`config.mk`:
```
export PLATFORM = ihp-sg13g2
export DESIGN_NAME = cpu_ctrl_fsm_flat
export DESIGN_NICKNAME = d
export VERILOG_FILES = /design/src/rtl/cpu_ctrl_if.sv /design/src/rtl/cpu_ctrl_fsm.sv /design/src/flat_wrapper.sv
export SDC_FILE = /design/constraint.sdc
export NUM_CORES = 1
export LEC_CHECK = 0
export BUFFER_PORTS_ARGS = -buffer_cell sg13g2_buf_4
export CORE_AREA = 20 20 83 86
export DETAILED_ROUTE_END_ITERATION = 8
export DIE_AREA = 0 0 103 106
export GPL_TIMING_DRIVEN = 0
export PLACE_DENSITY_LB_ADDON = 0.12
export SYNTH_ARGS = -nofsm -noshare
export SYNTH_HDL_FRONTEND = slang
export SYNTH_SLANG_ARGS = --single-unit
```
`constraint.sdc`:
```
create_clock -name clk -period 1.5 [get_ports clk]
set_input_delay 0.3 -clock clk [delete_from_list [all_inputs] [get_ports clk]]
set_output_delay 0.3 -clock clk [all_outputs]
set_load 0.02 [all_outputs]
```
`src/rtl/cpu_ctrl_if.sv`:
```
// Handshake and datapath-control bundle between the multicycle controller
// and the simple_cpu datapath / instruction source.
interface cpu_ctrl_if #(
    parameter int DATA_WIDTH  = 8,
    parameter int INSTR_WIDTH = 20,
    parameter int REG_BITS    = 2
);
    logic                   instr_valid;
    logic                   instr_ready;
    logic [INSTR_WIDTH-1:0] instruction;

    logic [REG_BITS-1:0]    rf_raddr_a;
    logic [REG_BITS-1:0]    rf_raddr_b;
    logic [REG_BITS-1:0]    rf_waddr;
    logic                   rf_wen;
    logic                   rf_wsel;

    logic                   alu_op;
    logic                   alu_b_sel;
    logic [DATA_WIDTH-1:0]  imm;

    logic                   mem_ren;
    logic                   mem_wen;

    logic                   done;
    logic                   illegal;

    // Controller side: takes instructions in, drives the datapath controls.
    modport master (
        input  instr_valid,
        input  instruction,
        output instr_ready,
        output rf_raddr_a,
        output rf_raddr_b,
        output rf_waddr,
        output rf_wen,
        output rf_wsel,
        output alu_op,
        output alu_b_sel,
        output imm,
        output mem_ren,
        output mem_wen,
        output done,
        output illegal
    );

    // Instruction source / datapath side.
    modport slave (
        output instr_valid,
        output instruction,
        input  instr_ready,
        input  rf_raddr_a,
        input  rf_raddr_b,
        input  rf_waddr,
        input  rf_wen,
        input  rf_wsel,
        input  alu_op,
        input  alu_b_sel,
        input  imm,
        input  mem_ren,
        input  mem_wen,
        input  done,
        input  illegal
    );
endinterface

```
`src/rtl/cpu_ctrl_fsm.sv`:
```
// Multicycle control unit for simple_cpu. One instruction is accepted per
// valid/ready handshake into an internal IR, then sequenced through
// DECODE/EXEC/MEM/WB (or ERR for rejected encodings). All datapath controls
// are Moore outputs decoded from the state and the IR only, so an async
// reset drops every strobe immediately. Truncation of the ALU result to the
// data-memory address width is done in the datapath, not here.
module cpu_ctrl_fsm #(
    parameter int DATA_WIDTH  = 8,
    parameter int INSTR_WIDTH = 20,
    parameter int REG_BITS    = 2
) (
    input  logic       clk,
    input  logic       rst,
    cpu_ctrl_if.master bus
);

    typedef enum logic [2:0] {
        IDLE   = 3'd0,
        DECODE = 3'd1,
        EXEC   = 3'd2,
        MEM    = 3'd3,
        WB     = 3'd4,
        ERR    = 3'd5
    } state_t;

    localparam logic [1:0] TYPE_ALU   = 2'b01;
    localparam logic [1:0] TYPE_LOAD  = 2'b10;
    localparam logic [1:0] TYPE_STORE = 2'b11;

    state_t                 state_q, state_d;
    logic [INSTR_WIDTH-1:0] ir_q, ir_d;

    logic [1:0] ir_type;
    logic [1:0] ir_x1;
    logic [1:0] ir_x2;
    logic [1:0] ir_x3;
    logic [7:0] ir_imm;
    logic [3:0] ir_opcode;
    logic       is_alu;
    logic       is_load;
    logic       is_store;
    logic       is_illegal;

    assign ir_type   = ir_q[19:18];
    assign ir_x1     = ir_q[17:16];
    assign ir_x2     = ir_q[15:14];
    assign ir_x3     = ir_q[13:12];
    assign ir_imm    = ir_q[11:4];
    assign ir_opcode = ir_q[3:0];

    assign is_alu     = (ir_type == TYPE_ALU);
    assign is_load    = (ir_type == TYPE_LOAD);
    assign is_store   = (ir_type == TYPE_STORE);
    // Type 00 is never valid; ALU opcodes above SUB are reserved.
    assign is_illegal = (ir_type == 2'b00) || (is_alu && (ir_opcode[3:1] != 3'b000));

    // State and instruction register, cleared immediately by the async reset.
    always_ff @(posedge clk or negedge rst) begin
        if (!rst) begin
            state_q <= IDLE;
            ir_q    <= '0;
        end else begin
            state_q <= state_d;
            ir_q    <= ir_d;
        end
    end

    // Next-state sequencing; the IR only loads on an accepted handshake.
    always_comb begin
        state_d = state_q;
        ir_d    = ir_q;
        case (state_q)
            IDLE: begin
                if (bus.instr_valid) begin
                    ir_d    = bus.instruction;
                    state_d = DECODE;
                end
            end
            DECODE: begin
                state_d = is_illegal ? ERR : EXEC;
            end
            EXEC: begin
                state_d = is_alu ? WB : MEM;
            end
            MEM: begin
                state_d = is_load ? WB : IDLE;
            end
            WB: begin
                state_d = IDLE;
            end
            ERR: begin
                state_d = IDLE;
            end
            default: begin
                state_d = IDLE;
            end
        endcase
    end

    // Moore output decode: IR-derived fields are held from DECODE to retire, strobes only in their states.
    always_comb begin
        bus.instr_ready = (state_q == IDLE);
        bus.rf_raddr_a  = '0;
        bus.rf_raddr_b  = '0;
        bus.rf_waddr    = '0;
        bus.rf_wen      = 1'b0;
        bus.rf_wsel     = 1'b0;
        bus.alu_op      = 1'b0;
        bus.alu_b_sel   = 1'b0;
        bus.imm         = '0;
        bus.mem_ren     = 1'b0;
        bus.mem_wen     = 1'b0;
        bus.done        = 1'b0;
        bus.illegal     = 1'b0;

        if (state_q != IDLE) begin
            bus.rf_raddr_a = REG_BITS'(ir_x2);
            bus.rf_raddr_b = is_store ? REG_BITS'(ir_x1) : REG_BITS'(ir_x3);
            bus.rf_waddr   = REG_BITS'(ir_x1);
            bus.imm        = DATA_WIDTH'(ir_imm);
            bus.alu_op     = is_alu & ir_q[0];
            bus.alu_b_sel  = is_load | is_store;
        end

        case (state_q)
            MEM: begin
                if (is_load) begin
                    bus.mem_ren = 1'b1;
                end else begin
                    bus.mem_wen = 1'b1;
                    bus.done    = 1'b1;
                end
            end
            WB: begin
                bus.rf_wen  = 1'b1;
                bus.rf_wsel = is_load;
                bus.done    = 1'b1;
            end
            ERR: begin
                bus.done    = 1'b1;
                bus.illegal = 1'b1;
            end
            default: begin
            end
        endcase
    end

endmodule

```
`src/flat_wrapper.sv`:
```
// flat-port wrapper written by rule: the top's interface ports become plain ports
module cpu_ctrl_fsm_flat 
#(
    parameter int DATA_WIDTH  = 8,
    parameter int INSTR_WIDTH = 20,
    parameter int REG_BITS    = 2
)
  (clk, rst, bus_instr_valid, bus_instruction, bus_instr_ready, bus_rf_raddr_a, bus_rf_raddr_b, bus_rf_waddr, bus_rf_wen, bus_rf_wsel, bus_alu_op, bus_alu_b_sel, bus_imm, bus_mem_ren, bus_mem_wen, bus_done, bus_illegal);
  cpu_ctrl_if #(.DATA_WIDTH(DATA_WIDTH), .INSTR_WIDTH(INSTR_WIDTH), .REG_BITS(REG_BITS)) bus_i ();
  input  logic clk;
  input  logic rst;
  input wire logic [$bits(bus_i.instr_valid)-1:0] bus_instr_valid;
  input wire logic [$bits(bus_i.instruction)-1:0] bus_instruction;
  output wire logic [$bits(bus_i.instr_ready)-1:0] bus_instr_ready;
  output wire logic [$bits(bus_i.rf_raddr_a)-1:0] bus_rf_raddr_a;
  output wire logic [$bits(bus_i.rf_raddr_b)-1:0] bus_rf_raddr_b;
  output wire logic [$bits(bus_i.rf_waddr)-1:0] bus_rf_waddr;
  output wire logic [$bits(bus_i.rf_wen)-1:0] bus_rf_wen;
  output wire logic [$bits(bus_i.rf_wsel)-1:0] bus_rf_wsel;
  output wire logic [$bits(bus_i.alu_op)-1:0] bus_alu_op;
  output wire logic [$bits(bus_i.alu_b_sel)-1:0] bus_alu_b_sel;
  output wire logic [$bits(bus_i.imm)-1:0] bus_imm;
  output wire logic [$bits(bus_i.mem_ren)-1:0] bus_mem_ren;
  output wire logic [$bits(bus_i.mem_wen)-1:0] bus_mem_wen;
  output wire logic [$bits(bus_i.done)-1:0] bus_done;
  output wire logic [$bits(bus_i.illegal)-1:0] bus_illegal;
  assign bus_i.instr_valid = bus_instr_valid;
  assign bus_i.instruction = bus_instruction;
  assign bus_instr_ready = bus_i.instr_ready;
  assign bus_rf_raddr_a = bus_i.rf_raddr_a;
  assign bus_rf_raddr_b = bus_i.rf_raddr_b;
  assign bus_rf_waddr = bus_i.rf_waddr;
  assign bus_rf_wen = bus_i.rf_wen;
  assign bus_rf_wsel = bus_i.rf_wsel;
  assign bus_alu_op = bus_i.alu_op;
  assign bus_alu_b_sel = bus_i.alu_b_sel;
  assign bus_imm = bus_i.imm;
  assign bus_mem_ren = bus_i.mem_ren;
  assign bus_mem_wen = bus_i.mem_wen;
  assign bus_done = bus_i.done;
  assign bus_illegal = bus_i.illegal;
  cpu_ctrl_fsm #(.DATA_WIDTH(DATA_WIDTH), .INSTR_WIDTH(INSTR_WIDTH), .REG_BITS(REG_BITS)) u_core (.clk(clk), .rst(rst), .bus(bus_i));
endmodule
```
=== Yosys cells after proc, flatten, opt, wreduce, memory -nomap -nowiden ===
Cells that the tools add are included.

* Eq/ne operators: 9
* Muxes and demuxes: 20
* Bitwise gates (word level): 2
* Reduce and logical (&&, ||, !) cells: 8

{| class="wikitable"
|+ Operator list
! operator !! count
|-
| $mux W3 || 4
|-
| $pmux W3 S4 || 1
|-
| $mux W1 || 9
|-
| $mux W2 || 4
|-
| $mux W8 || 1
|-
| $eq A3 B2 Y1 const B || 2
|-
| $eq A3 B3 Y1 const B || 2
|-
| $reduce_bool A3 Y1 || 2
|-
| $eq A2 B2 Y1 const B || 2
|-
| $eq A3 B1 Y1 const B || 1
|-
| $logic_not A3 Y1 || 1
|-
| $eq A2 B1 Y1 const B || 1
|-
| $logic_not A2 Y1 || 1
|-
| $ne A2 B2 Y1 const B || 1
|-
| $pmux W1 S2 || 1
|-
| $reduce_and A2 Y1 || 1
|-
| $reduce_or A2 Y1 || 1
|-
| $and A1 B1 Y1 || 1
|-
| $logic_and A1 B1 Y1 || 1
|-
| $logic_or A1 B1 Y1 || 1
|-
| $or A1 B1 Y1 || 1
|}

* Bits of input ports: 23
* Output and inout port bits: 23
* Logic and storage cells: 41
* Bits in registers: 23

=== Logic depth before layout (Yosys ltp) ===
Gate-level depths: netlist of the first run.

* Depth after elaboration: 5
* Depth in mapped cells: 5
* Gate-level depth less buffers: 4

=== Least setup slack after synthesis of the first run ===
Ideal clock, no wire load.

* Path kind: flip-flop to output port
* From: register u_core.state_q[0]
* To: output bus_alu_b_sel
* Arrival: 0.809 ns
* Data required time: 1.200 ns
* Setup slack: 0.391 ns
* Stages on the path, launching flop included: 5
* Path buffers: 2
* Path through: dfrbpq_1 > buf_4 > nor3_2 > buf_1 > nor2_1

* Word-level cells in the longest chain between the ends: 2

{| class="wikitable"
|+ RTL lines
! what !! RTL line !! text
|-
| start, declared || cpu_ctrl_fsm.sv:30 || <nowiki>state_t state_q, state_d;</nowiki>
|-
| start signal, assigned || cpu_ctrl_fsm.sv:63 || <nowiki>state_q <= state_d;</nowiki>
|-
| $reduce_bool A3 Y1 || cpu_ctrl_fsm.sv:116 || <nowiki>if (state_q != IDLE) begin</nowiki>
|-
| $mux W1 || cpu_ctrl_fsm.sv:116 ||
|-
| end, declared || flat_wrapper.sv:21 || <nowiki>output wire logic [$bits(bus_i.alu_b_sel)-1:0] bus_alu_b_sel;</nowiki>
|}

No other way between the ends.

=== Worst setup path in the final report of the first run ===
* From: register u_core.state_q[0]
* To: output bus_imm[2]

* Word-level cells in the longest chain between the ends: 2

{| class="wikitable"
|+ RTL lines
! what !! RTL line !! text
|-
| $reduce_bool A3 Y1 || cpu_ctrl_fsm.sv:116 ||
|-
| $mux W8 || cpu_ctrl_fsm.sv:116 ||
|-
| end, declared || flat_wrapper.sv:22 || <nowiki>output wire logic [$bits(bus_i.imm)-1:0] bus_imm;</nowiki>
|}

No other way between the ends.

==> impl_results.rst, run 1 <==
.. list-table::
   :header-rows: 1

   * - Metric
     - Value
   * - Status
     - finished, final reports clean
   * - Setup skew after layout
     - 0.0102 ns
   * - Setup slack after layout
     - 0.0958 ns
   * - Number of instances in the synthesized netlist
     - 99
   * - RSZ-0062 raised after global routing
     - false
   * - Maximum number of pins on one net before global-route repair
     - 9
   * - Effective utilization at floorplan
     - 53.1%
   * - Clock-pin slew of the registers on the worst-case setup and hold paths
     - 0.07 ns
   * - Standard-cell rows
     - 16
   * - Clock H-tree levels
     - 2
   * - Number of library cell types mapped by synthesis
     - 18
   * - I/O Pins
     - 46
   * - Post-layout utilization of the core
     - 76.7%
   * - Number of tapcells
     - 0
   * - # diodes
     - 0
   * - Hold-fix buffer count after cts
     - 0
   * - Multi-input gate area
     - 809 sq um
   * - Post-placement setup slack
     - -0.0211 ns
   * - Terminating pin of the worst hold path
     - u_core.ir_q[5]
   * - Classification of the worst-slack hold path
     - input pin to flip-flop
   * - Data arrival time of the worst path
     - 1.10 ns
   * - Post-synth top area share
     - 56.2%
   * - Die H
     - 106 um
   * - Final-report max-slew violation count
     - 0
   * - Crit Reg-Reg Endpoint
     - u_core.ir_q[13]
   * - Maximum achievable frequency
     - 712 MHz
   * - Starting DRC count in detailed routing
     - 51
   * - Cell type contributing the most total cell area after synthesis
     - dfrbpq_1
   * - Count of TritonRoute iterations in the first routing pass
     - 4
   * - Final WL
     - 4.65 mm
   * - Mapped Nets
     - 122
   * - Number of non-filler instances in the completed layout
     - 168
   * - Startpoint type of the worst setup path
     - flip-flop
   * - Critical setup path kind
     - flip-flop to primary output
   * - Remaining max-slew budget at the tightest pin
     - 90.6%
   * - Number of placed cells counting well taps
     - 154
   * - Power density of the placed cells
     - 1020 mW/mm^2
   * - Core Box Area
     - 0.00377 sq mm
   * - Worst Min Path Start
     - bus_instruction[5]
   * - Reg2reg path depth
     - 12
   * - Hold Path Cell Cnt
     - 2
   * - Total clock sinks
     - 23
   * - Share of cells above drive strength 1
     - 35.7%
   * - Synth Warn #
     - 1
   * - Pins over their fanout limit
     - 0
   * - Sequential cell area
     - 0.00113 sq mm
   * - Port buffer count
     - 45
   * - Top-count cell post-synth
     - dfrbpq_1
   * - Remaining routing DRC violations
     - 0
   * - Mean number of vias per cell
     - 5.48
   * - Buffer levels on the longest clock path
     - 2
   * - Share of the yosys chip area belonging to registers
     - 56.3%
   * - Number of buffers created by CTS
     - 5
   * - Count of endpoints failing setup in the final report
     - 0
   * - Critical path fanouts, max
     - 8
   * - Width of the die
     - 103 um
   * - Worst reg2reg setup slack
     - 0.12 ns
   * - Top_reg_cell synth
     - dfrbpq_1
   * - Cell area after technology mapping
     - 0.00200 sq mm
   * - Number of max-cap violations
     - 0
   * - Yosys reg bits
     - 23
   * - Final Net Count
     - 192
   * - Via count of the first global-routing pass
     - 1,005
   * - Static Leakage
     - 0.0815 uW
   * - Worst setup EP type
     - primary output
   * - Reg-to-reg startpoint
     - u_core.state_q[0]
   * - Average detailed-routed wire length per instance
     - 27.7 um
   * - P&R area growth vs syn
     - 44.5%
   * - Overall routing resource usage
     - 6.56%
   * - Number of vias after detailed routing
     - 921
   * - Number of hold-slack violations in the final timing report
     - 0
   * - Cell types with the largest area share after synthesis
     - dfrbpq_1, mux2_1, nor2b_1
   * - RD Place Congestion
     - 0.552
   * - DIE AREA
     - 0.0109 sq mm
   * - Post-layout power
     - 2960 uW
   * - Final HPWL from detailed placement
     - 3.76 mm
   * - Final ANT Viol Nets
     - 0
   * - Count of fill cells added during filler insertion
     - 154
   * - Worst EP required
     - 1.20 ns
   * - Sum Neg Setup Slack
     - 0 ns
   * - Largest vdd supply drop
     - 6670 uV
   * - Fin crit period
     - 1.40 ns
   * - Average cell area after synthesis
     - 20.2 sq um
   * - Number of antenna violations at the first check in global routing
     - 0
   * - TritonCTS clock tree
     - built
   * - Share of the cycle needed by the critical path after routing
     - 93.6%
   * - Clock latency reported for the late side of the worst-skew pair
     - 0.21 ns
   * - Remaining global-route overflow
     - 0
   * - Post-synth top cells
     - dfrbpq_1, mux2_1, nor2b_1, nand2_1, a21oi_1
   * - Wire length of the first global-routing pass
     - 7.26 mm
   * - Root Buffer
     - buf_2
   * - Actual transition at the worst max-transition pin
     - 0.236 ns
## timing repair
action,CTS,global route
gates resized for setup,7,6
pin swaps,1,1
endpoints found under the setup margin,10,25
setup buffers,5,3
## cell type report
class	instances	area share, %
timing repair buffer	63	29.0
clock inverter	1	0.188
sequential	23	38.9
multi-input combinational	69	28.0
inverter	3	0.564
clock buffer	5	1.57
buffer	4	1.82
## metrics by stage
stage	cell area (sq um)	hold slack, ns
6_report	2890	0.276
5_1_grt	2890	0.246
4_1_cts	2850	0.268
3_3_place_gp	2660	0.295
3_5_place_dp	2730	0.300
2_1_floorplan	2000	0.275
## power breakdown
group	internal, uW	switching [uW]	total (uW)
Combinational	807	607	1410
Sequential	1230	120	1350
Clock	68.7	127	196
## cell families after synthesis
group / synth area share, %
AND/OR/NAND/NOR: 17.6
flip-flops: 56.3
multiplexers: 19.0
AO/OA/AOI/OAI: 3.80
buffers and inverters: 3.35
## worst max-delay path by stage
stage | to | cells after the start | startpoint | slack, ns
6_report | bus_imm[2] | 8 | u_core.state_q[0] | 0.1
2_1_floorplan | bus_alu_b_sel | 4 | u_core.state_q[0] | 0.39
3_5_place_dp | bus_imm[2] | 8 | u_core.state_q[0] | -0.02
5_1_grt | bus_imm[2] | 8 | u_core.state_q[0] | 0.007
3_3_place_gp | bus_instr_ready | 4 | u_core.state_q[0] | 0.22
4_1_cts | bus_imm[2] | 8 | u_core.state_q[0] | 0.01
## critical path, cell delays in order, from the launching register on
cell and delay, ns:
dfrbpq_1 0.19, buf_4 0.07, buf_4 0.09, nor3_2 0.13
buf_8 0.11, buf_2 0.10, buf_8 0.09, nor2b_1 0.04
buf_4 0.09
## layout by cell type (no fill, tap or decap), drive strengths merged, types with 2 or more instances in the layout
cell / n
and2: 2
a21oi: 6
nor3: 3
dfrbpq: 23
inv: 4
mux2: 21
nor2b: 16
nand3: 4
buf: 72
nand2: 7
nor2: 5
## registers in the layout, indices dropped and copies added, names as in the netlist
signal / flops
u_core.state_q: 3
u_core.ir_q: 20
## layer usage
layer   vias up  track usage [%]  routed length, um
Metal1      492                -                  -
Metal2      404             17.5               2580
Metal3       25             9.91               1980
Metal4        0                0                 87
Metal5        -                0                  0
No activity file was read; power rests on OpenSTA's default activity.
==> inputs of run 2 (changes only) <==
Settings changed: ABC_AREA set to 1, CORE_AREA 20 20 83 86 to not set, CORE_MARGIN set to 20, CORE_UTILIZATION set to 53, DIE_AREA 0 0 103 106 to not set.
==> run 2 against run 1 <==
Against the previous run: wire length rose by 0.52%; sequential power fell by 3%; cell count rose by 19%; area after synthesis rose by 1.9%; register-to-register slack improved by 0.28 ns; synthesized cell count rose by 41%; maximum frequency rose by 3.7%; total power fell by 10%; clock power barely moved; combinational power fell by 18%.
==> impl_results.rst, run 2 <==
.. list-table::
   :header-rows: 1

   * - Metric
     - Value
   * - Actual transition at the worst max-transition pin
     - 0.238 ns (+0.00217 ns)
   * - Mapped Nets
     - 163 (+34%)
   * - Standard-cell rows
     - 15 (-1)
   * - Top_reg_cell synth
     - dfrbpq_1
   * - Multi-input gate area
     - 729 sq um (-9.9%)
   * - Crit Reg-Reg Endpoint
     - u_core.ir_q[19]
   * - Metal3 wire len
     - 1.78 mm (-10%)
   * - Data arrival time of the worst path
     - 1.05 ns (-0.05 ns)
   * - Status
     - finished, final reports clean
   * - Cell types with the largest area share after synthesis
     - dfrbpq_1, nand2_1, o21ai_1
   * - Post-placement setup slack
     - 0.304 ns (+0.325 ns)
   * - Reg-to-reg startpoint
     - u_core.state_q[2]
   * - Synth Warn #
     - 1 (unchanged)
   * - Clock-pin slew of the registers on the worst-case setup and hold paths
     - 0.07 ns (about the same)
   * - Starting DRC count in detailed routing
     - 76 (+49%)
   * - Average cell area after synthesis
     - 14.6 sq um (-28%)
   * - Worst setup EP type
     - primary output
   * - Startpoint type of the worst setup path
     - flip-flop
   * - Count of endpoints failing setup in the final report
     - 0 (unchanged)
   * - Effective utilization at floorplan
     - 58.6% (+5.5 points)
   * - Wire length of the first global-routing pass
     - 7.42 mm (+2.2%)
   * - Clock H-tree levels
     - 2 (unchanged)
   * - Critical path fanouts, max
     - 8 (unchanged)
   * - Average detailed-routed wire length per instance
     - 23.4 um (-16%)
   * - Die H
     - 102 um (-3.7%)
   * - Number of tapcells
     - 0 (unchanged)
   * - Pins over their fanout limit
     - 0 (unchanged)
   * - P&R area growth vs syn
     - 37.9%
   * - Total clock sinks
     - 23 (unchanged)
   * - Count of TritonRoute iterations in the first routing pass
     - 4 (unchanged)
   * - RD Place Congestion
     - 0.575 (+4.2%)
   * - Root Buffer
     - buf_2
   * - Maximum achievable frequency
     - 739 MHz (+3.7%)
   * - Core Box Area
     - 0.00348 sq mm (-7.7%)
   * - Classification of the worst-slack hold path
     - input pin to flip-flop
   * - Final WL
     - 4.68 mm (+0.52%)
   * - Reg2reg path depth
     - 8 (-4)
   * - Most used cells in the layout excluding fill and tap cells
     - buf_4, inv_1, nand2_1
   * - Final ANT Viol Nets
     - 0 (unchanged)
   * - Port buffer count
     - 45 (unchanged)
   * - Sequential cell area
     - 0.00113 sq mm (+0.16%)
   * - Post-synth top area share
     - 55.2% (-1.0 points)
   * - Cell area after technology mapping
     - 0.00204 sq mm (+1.9%)
   * - Worst EP required
     - 1.20 ns (about the same)
   * - Maximum number of pins on one net before global-route repair
     - 9 (unchanged)
   * - DR WL Metal4
     - 141 um (+62%)
   * - Worst Min Path Start
     - bus_instruction[3]
   * - Power density of the placed cells
     - 947 mW/mm^2 (-7.5%)
   * - DIE AREA
     - 0.0104 sq mm (-4.6%)
   * - Hold Path Cell Cnt
     - 3 (+1)
   * - Number of buffers created by CTS
     - 5 (unchanged)
   * - Setup skew after layout
     - 0.00706 ns (-0.00316 ns)
   * - Share of cells above drive strength 1
     - 30.0% (-5.7 points)
   * - Sum Neg Setup Slack
     - 0 ns (unchanged)
   * - Fin crit period
     - 1.35 ns (-0.0507 ns)
   * - Count of fill cells added during filler insertion
     - 143 (-7.1%)
   * - Final HPWL from detailed placement
     - 3.91 mm (+3.9%)
   * - Clock latency reported for the late side of the worst-skew pair
     - 0.20 ns (about the same)
   * - Worst reg2reg setup slack
     - 0.40 ns (+0.28 ns)
   * - Number of flip-flops in the largest register
     - 20 (unchanged)
   * - Post-Route Hold Slack
     - 0.266 ns (-0.00997 ns)
   * - # diodes
     - 0 (unchanged)
   * - Static Leakage
     - 0.0636 uW (-22%)
   * - TritonCTS clock tree
     - built
   * - Cell type contributing the most total cell area after synthesis
     - dfrbpq_1
   * - Largest vdd supply drop
     - 11,800 uV (+77%)
   * - Mean number of vias per cell
     - 5.25 (-4.2%)
   * - Remaining global-route overflow
     - 0 (unchanged)
   * - Final-report max-slew violation count
     - 0 (unchanged)
   * - Largest regs
     - u_core.ir_q: 20 flops, u_core.state_q: 3 flops
   * - I/O Pins
     - 46 (unchanged)
   * - Number of library cell types mapped by synthesis
     - 15 (-3)
   * - Register name with the most flops
     - u_core.ir_q
   * - Setup slack after layout
     - 0.146 ns (+0.0507 ns)
   * - Number of antenna violations at the first check in global routing
     - 0 (unchanged)
   * - Number of instances in the synthesized netlist
     - 140 (+41%)
   * - Detailed-routing wirelength on Metal2
     - 2.75 mm (+6.5%)
   * - Via count of the first global-routing pass
     - 1,096 (+9.1%)
   * - Remaining max-slew budget at the tightest pin
     - 90.5% (about the same)
   * - Share of the yosys chip area belonging to registers
     - 55.2% (-1.0 points)
   * - Critical setup path kind
     - flip-flop to primary output
   * - Yosys reg bits
     - 23 (unchanged)
   * - Terminating pin of the worst hold path
     - u_core.ir_q[3]
   * - Number of max-cap violations
     - 0 (unchanged)
   * - Final Net Count
     - 224 (+17%)
   * - Leading cell type in the layout, fill and taps excluded
     - buf_4
   * - Number of vias after detailed routing
     - 1,050 (+14%)
   * - Number of hold-slack violations in the final timing report
     - 0 (unchanged)
   * - Post-synth top cells
     - inv_1, nand2_1, dfrbpq_1, o21ai_1, nor2_1
   * - Post-layout power
     - 2670 uW (-10%)
   * - Overall routing resource usage
     - 6.62% (+0.062 points)
   * - Share of the cycle needed by the critical path after routing
     - 90.2% (-3.4 points)
   * - Width of the die
     - 102 um (-0.91%)
   * - Buffer levels on the longest clock path
     - 2 (unchanged)
   * - Remaining routing DRC violations
     - 0 (unchanged)
   * - RSZ-0062 raised after global routing
     - false
[run 2: cell types whose count changed after synthesis, moves of 4 or more]
cell	change
nor2_1	+9
buf_2	+4
nand2_1	+17
o21ai_1	+18
nor2b_1	-4
mux2_1	-21
inv_1	+21
[run 2: through the flow]
stage	area (sq um)	instances	utilization [%]
6_report	2810	200	80.8
5_1_grt	2810	200	80.8
4_1_cts	2810	200	80.7
3_5_place_dp	2760	194	79.2
3_3_place_gp	2690	185	77.3
2_1_floorplan	2040	140	-
[run 2: layout make-up]
type                    instances  share of cell area (%)
plain buffers                   5                    1.55
clock buffers                   5                    1.61
clock inverters                 1                   0.193
inverters                      25                    5.03
multi-input cells              87                    25.9
flip-flops and latches         23                    40.1
repair buffers                 54                    25.6
[run 2: worst max-delay path, cell delays in order, from the launching register on]
cell and delay, ns:
dfrbpq_1 0.23, nor2_2 0.08, nand2_2 0.10, inv_4 0.06, buf_1 0.10, buf_2 0.14, nor2b_1 0.06, buf_4 0.09
[run 2: per-layer routing]
layer	track usage (%)	up-vias	share of wire (%)
Metal5	0	-	0
Metal1	-	568	-
Metal4	0	0	3.0
Metal2	18.9	461	59
Metal3	8.95	21	38
[run 2: cell families (layout without fill, tap and decap cells)]
logic type             after synthesis  count (layout)  synth area share (%)
DFF                                 23              23                  55.2
buffers and inverters               30              90                  9.07
AOI/OAI and AO/OA                   28              28                  12.4
and+or+nand+nor                     59              59                  23.3
[run 2: repair_timing]
action                                  4_1_cts  5_1_grt
setup buffers                                 0        0
hold buffers                                  0        0
endpoints found under the setup margin        0        8
gates resized for setup                       0        2
[run 2: worst max path at each step]
stage                                  to         startpoint  slack, ns  depth (start not counted)
after floorplan             bus_alu_b_sel  u_core.state_q[0]       0.45                          5
after global placement    bus_instr_ready  u_core.state_q[0]       0.39                          5
after detailed placement       bus_imm[5]  u_core.state_q[0]       0.30                          7
after CTS                      bus_imm[5]  u_core.state_q[0]       0.06                          7
after global routing           bus_imm[5]  u_core.state_q[0]       0.03                          7
final                          bus_imm[4]  u_core.state_q[2]       0.15                          7
[run 2: power breakdown]
| part | switching [uW] | internal [uW] | total, uW |
|---|---|---|---|
| Sequential | 99.3 | 1210 | 1310 |
| Combinational | 639 | 524 | 1160 |
| Clock | 127 | 68.8 | 195 |
==> inputs of run 3 (changes only) <==
Settings changed: CORE_UTILIZATION 53 to 45.
Clock period 1.5 ns to 1.2 ns, I/O delays scaled along.
==> run 3 against run 2 <==
Against the previous run: critical path depth did not move; wire length rose by 1.2%; via count rose by 3.9%; clock-buffer cell count did not move; clock skew rose by 0.0067 ns; cell count rose by 5.0%; sequential power rose by 24%; non-clock buffer count rose by 10; largest cell class unchanged.
==> impl_results.rst, run 3 (synthesized netlist as in run 2, its figures left out) <==
.. list-table::
   :header-rows: 1

   * - Metric
     - Value
   * - Clock power frac
     - 6.8% (-0.5 points)
   * - Detailed-routing wirelength on Metal2
     - 2.68 mm (-2.5%)
   * - Number of max-cap violations
     - 0 (unchanged)
   * - P&R area growth vs syn
     - 45.2%
   * - Number of vias after detailed routing
     - 1,091 (+3.9%)
   * - Combinational fraction of design power
     - 47.3% (+3.7 points)
   * - Root Buffer
     - buf_2
   * - Final Cell Area
     - 0.00296 sq mm (+5.4%)
   * - Sequential cell fraction of total power
     - 45.9% (-3.1 points)
   * - Net load switching power
     - 1130 uW (+31%)
   * - RD Place Congestion
     - 0.566 (-1.4%)
   * - Actual transition at the worst max-transition pin
     - 0.238 ns (+0.00000548 ns)
   * - Final WL
     - 4.73 mm (+1.2%)
   * - Port buffer count
     - 45 (unchanged)
   * - Count of TritonRoute iterations in the first routing pass
     - 4 (unchanged)
   * - Largest vdd supply drop
     - 13,400 uV (+14%)
   * - Buffer levels on the longest clock path
     - 2 (unchanged)
   * - Fin crit period
     - 1.14 ns
   * - Setup slack after layout
     - 0.0567 ns (-0.0898 ns)
   * - Average detailed-routed wire length per instance
     - 22.5 um (-3.7%)
   * - Standard-cell rows
     - 17 (+2)
   * - Maximum number of pins on one net before global-route repair
     - 9 (unchanged)
   * - Worst EP required
     - 0.96 ns (-0.24 ns)
   * - Metal3 wire len
     - 1.87 mm (+4.9%)
   * - Setup skew after layout
     - 0.0138 ns (+0.00672 ns)
   * - Worst setup EP type
     - primary output
   * - Count of endpoints failing setup in the final report
     - 0 (unchanged)
   * - Die H
     - 107 um (+5.2%)
   * - Sequential cell area
     - 0.00113 sq mm (+0.32%)
   * - TritonCTS clock tree
     - built
   * - I/O Pins
     - 46 (unchanged)
   * - Share of the cycle needed by the critical path after routing
     - 95.3%
   * - Maximum achievable frequency
     - 875 MHz
   * - Pins over their fanout limit
     - 0 (unchanged)
   * - Wire length of the first global-routing pass
     - 7.14 mm (-3.8%)
   * - Number of tapcells
     - 0 (unchanged)
   * - Final Net Count
     - 234 (+4.5%)
   * - Total clock sinks
     - 23 (unchanged)
   * - Leading cell type in the layout, fill and taps excluded
     - buf_4
   * - Clock latency reported for the late side of the worst-skew pair
     - 0.21 ns (about the same)
   * - Remaining routing DRC violations
     - 0 (unchanged)
   * - Startpoint type of the worst setup path
     - flip-flop
   * - Clock-pin slew of the registers on the worst-case setup and hold paths
     - 0.07 ns (about the same)
   * - Multi-input gate area
     - 766 sq um (+5.0%)
   * - Data arrival time of the worst path
     - 0.90 ns (-0.15 ns)
   * - Largest regs
     - u_core.ir_q: 20 flops, u_core.state_q: 3 flops
   * - Status
     - finished, final reports clean
   * - Critical path fanouts, max
     - 8 (unchanged)
   * - Number of flip-flops in the largest register
     - 20 (unchanged)
   * - Remaining max-slew budget at the tightest pin
     - 90.5% (about the same)
   * - Internal Power
     - 2410 uW (+34%)
   * - # diodes
     - 0 (unchanged)
   * - Switching part of the total
     - 32.0% (-0.50 points)
   * - Highest metal layer with signal wires
     - Metal4
   * - Most used cells in the layout excluding fill and tap cells
     - buf_4, nand2_1, inv_1
   * - Final HPWL from detailed placement
     - 3.76 mm (-3.7%)
   * - Post-placement setup slack
     - 0.0193 ns (-0.285 ns)
   * - Final ANT Viol Nets
     - 0 (unchanged)
   * - Number of antenna violations at the first check in global routing
     - 0 (unchanged)
   * - Clock H-tree levels
     - 2 (unchanged)
   * - RSZ-0062 raised after global routing
     - true
   * - Register name with the most flops
     - u_core.ir_q
   * - Overall routing resource usage
     - 5.97% (-0.65 points)
   * - Number of buffers created by CTS
     - 5 (unchanged)
   * - Core Box Area
     - 0.00429 sq mm (+23%)
   * - Effective utilization at floorplan
     - 47.6% (-11 points)
   * - Placed standard-cell area
     - 0.00276 sq mm (unchanged)
   * - DR WL Metal4
     - 175 um (+24%)
   * - Mean number of vias per cell
     - 5.20 (-1.0%)
   * - Static Leakage
     - 0.104 uW (+63%)
   * - Via count of the first global-routing pass
     - 1,092 (-0.36%)
   * - Width of the die
     - 107 um (+5.2%)
   * - Share of cells above drive strength 1
     - 36.2% (+6.2 points)
   * - Number of hold-slack violations in the final timing report
     - 0 (unchanged)
   * - Remaining global-route overflow
     - 0 (unchanged)
   * - Critical setup path kind
     - flip-flop to primary output
   * - Sum Neg Setup Slack
     - 0 ns (unchanged)
   * - Power density of the placed cells
     - 1190 mW/mm^2 (+26%)
   * - Starting DRC count in detailed routing
     - 69 (-9.2%)
   * - Post-Route Hold Slack
     - 0.195 ns (-0.0702 ns)
   * - Classification of the worst-slack hold path
     - input pin to flip-flop
   * - Count of fill cells added during filler insertion
     - 226 (+58%)
   * - Final-report max-slew violation count
     - 0 (unchanged)
   * - DIE AREA
     - 0.0115 sq mm (+11%)
[run 3: final timing paths]
kind | start | end | slack (ns) | cells past startpoint
max | u_core.state_q[2] | bus_imm[3] | 0.06 | 7
max reg2reg | u_core.state_q[2] | u_core.ir_q[15] | 0.09 | 8
max in group asynchronous | rst | u_core.ir_q[13] | 0.51 | 3
min reg2reg | u_core.ir_q[13] | u_core.ir_q[13] | 0.30 | 2
min | bus_instruction[11] | u_core.ir_q[11] | 0.20 | 3
min in group asynchronous | rst | u_core.ir_q[17] | 0.36 | 2
[run 3: per-layer routing]
metal | global-route usage (%) | vias up
Metal4 | 0.0435 | 0
Metal1 | - | 586
Metal5 | 0 | -
Metal3 | 8.29 | 29
Metal2 | 16.7 | 476
[run 3: cell type report]
class,count,share of cell area (%)
Buffer,5,2.02
Sequential cell,23,38.2
Multi-Input combinational cell,87,25.8
Clock buffer,5,1.53
Inverter,25,4.90
Timing Repair Buffer,64,27.4
Clock inverter,1,0.184
[run 3: timing repair]
action | 4_1_cts | 5_1_grt
setup endpoints to repair | 9 | 14
gates resized for setup | 10 | 11
setup buffers | 3 | 7
hold buffers | 0 | 0
pin swaps | 0 | 3
[run 3: power by group through the flow]
| stage | clock, uW | sequential (uW) | combinational [uW] |
|---|---|---|---|
| floorplan | 0 | 1610 | 800 |
| global route | 273 | 1650 | 1810 |
| finish | 241 | 1620 | 1670 |
| detailed placement | 0 | 1640 | 1450 |
| global placement | 0 | 1630 | 1370 |
| CTS | 249 | 1620 | 1540 |
[run 3: critical path, stage by stage (launching register included)]
cell and delay, ns:
dfrbpq_2 0.21, nor2_2 0.08, nand2_2 0.09, inv_4 0.05, buf_8 0.08, buf_8 0.08
nor2b_1 0.04, buf_4 0.08
[run 3: stage by stage]
stage	power, uW	std cells	utilization (%)
6_report	3540	210	69.1
5_1_grt	3730	210	69.1
4_1_cts	3410	203	66.8
3_5_place_dp	3090	194	64.4
3_3_place_gp	3010	185	62.8
2_1_floorplan	2410	140	-
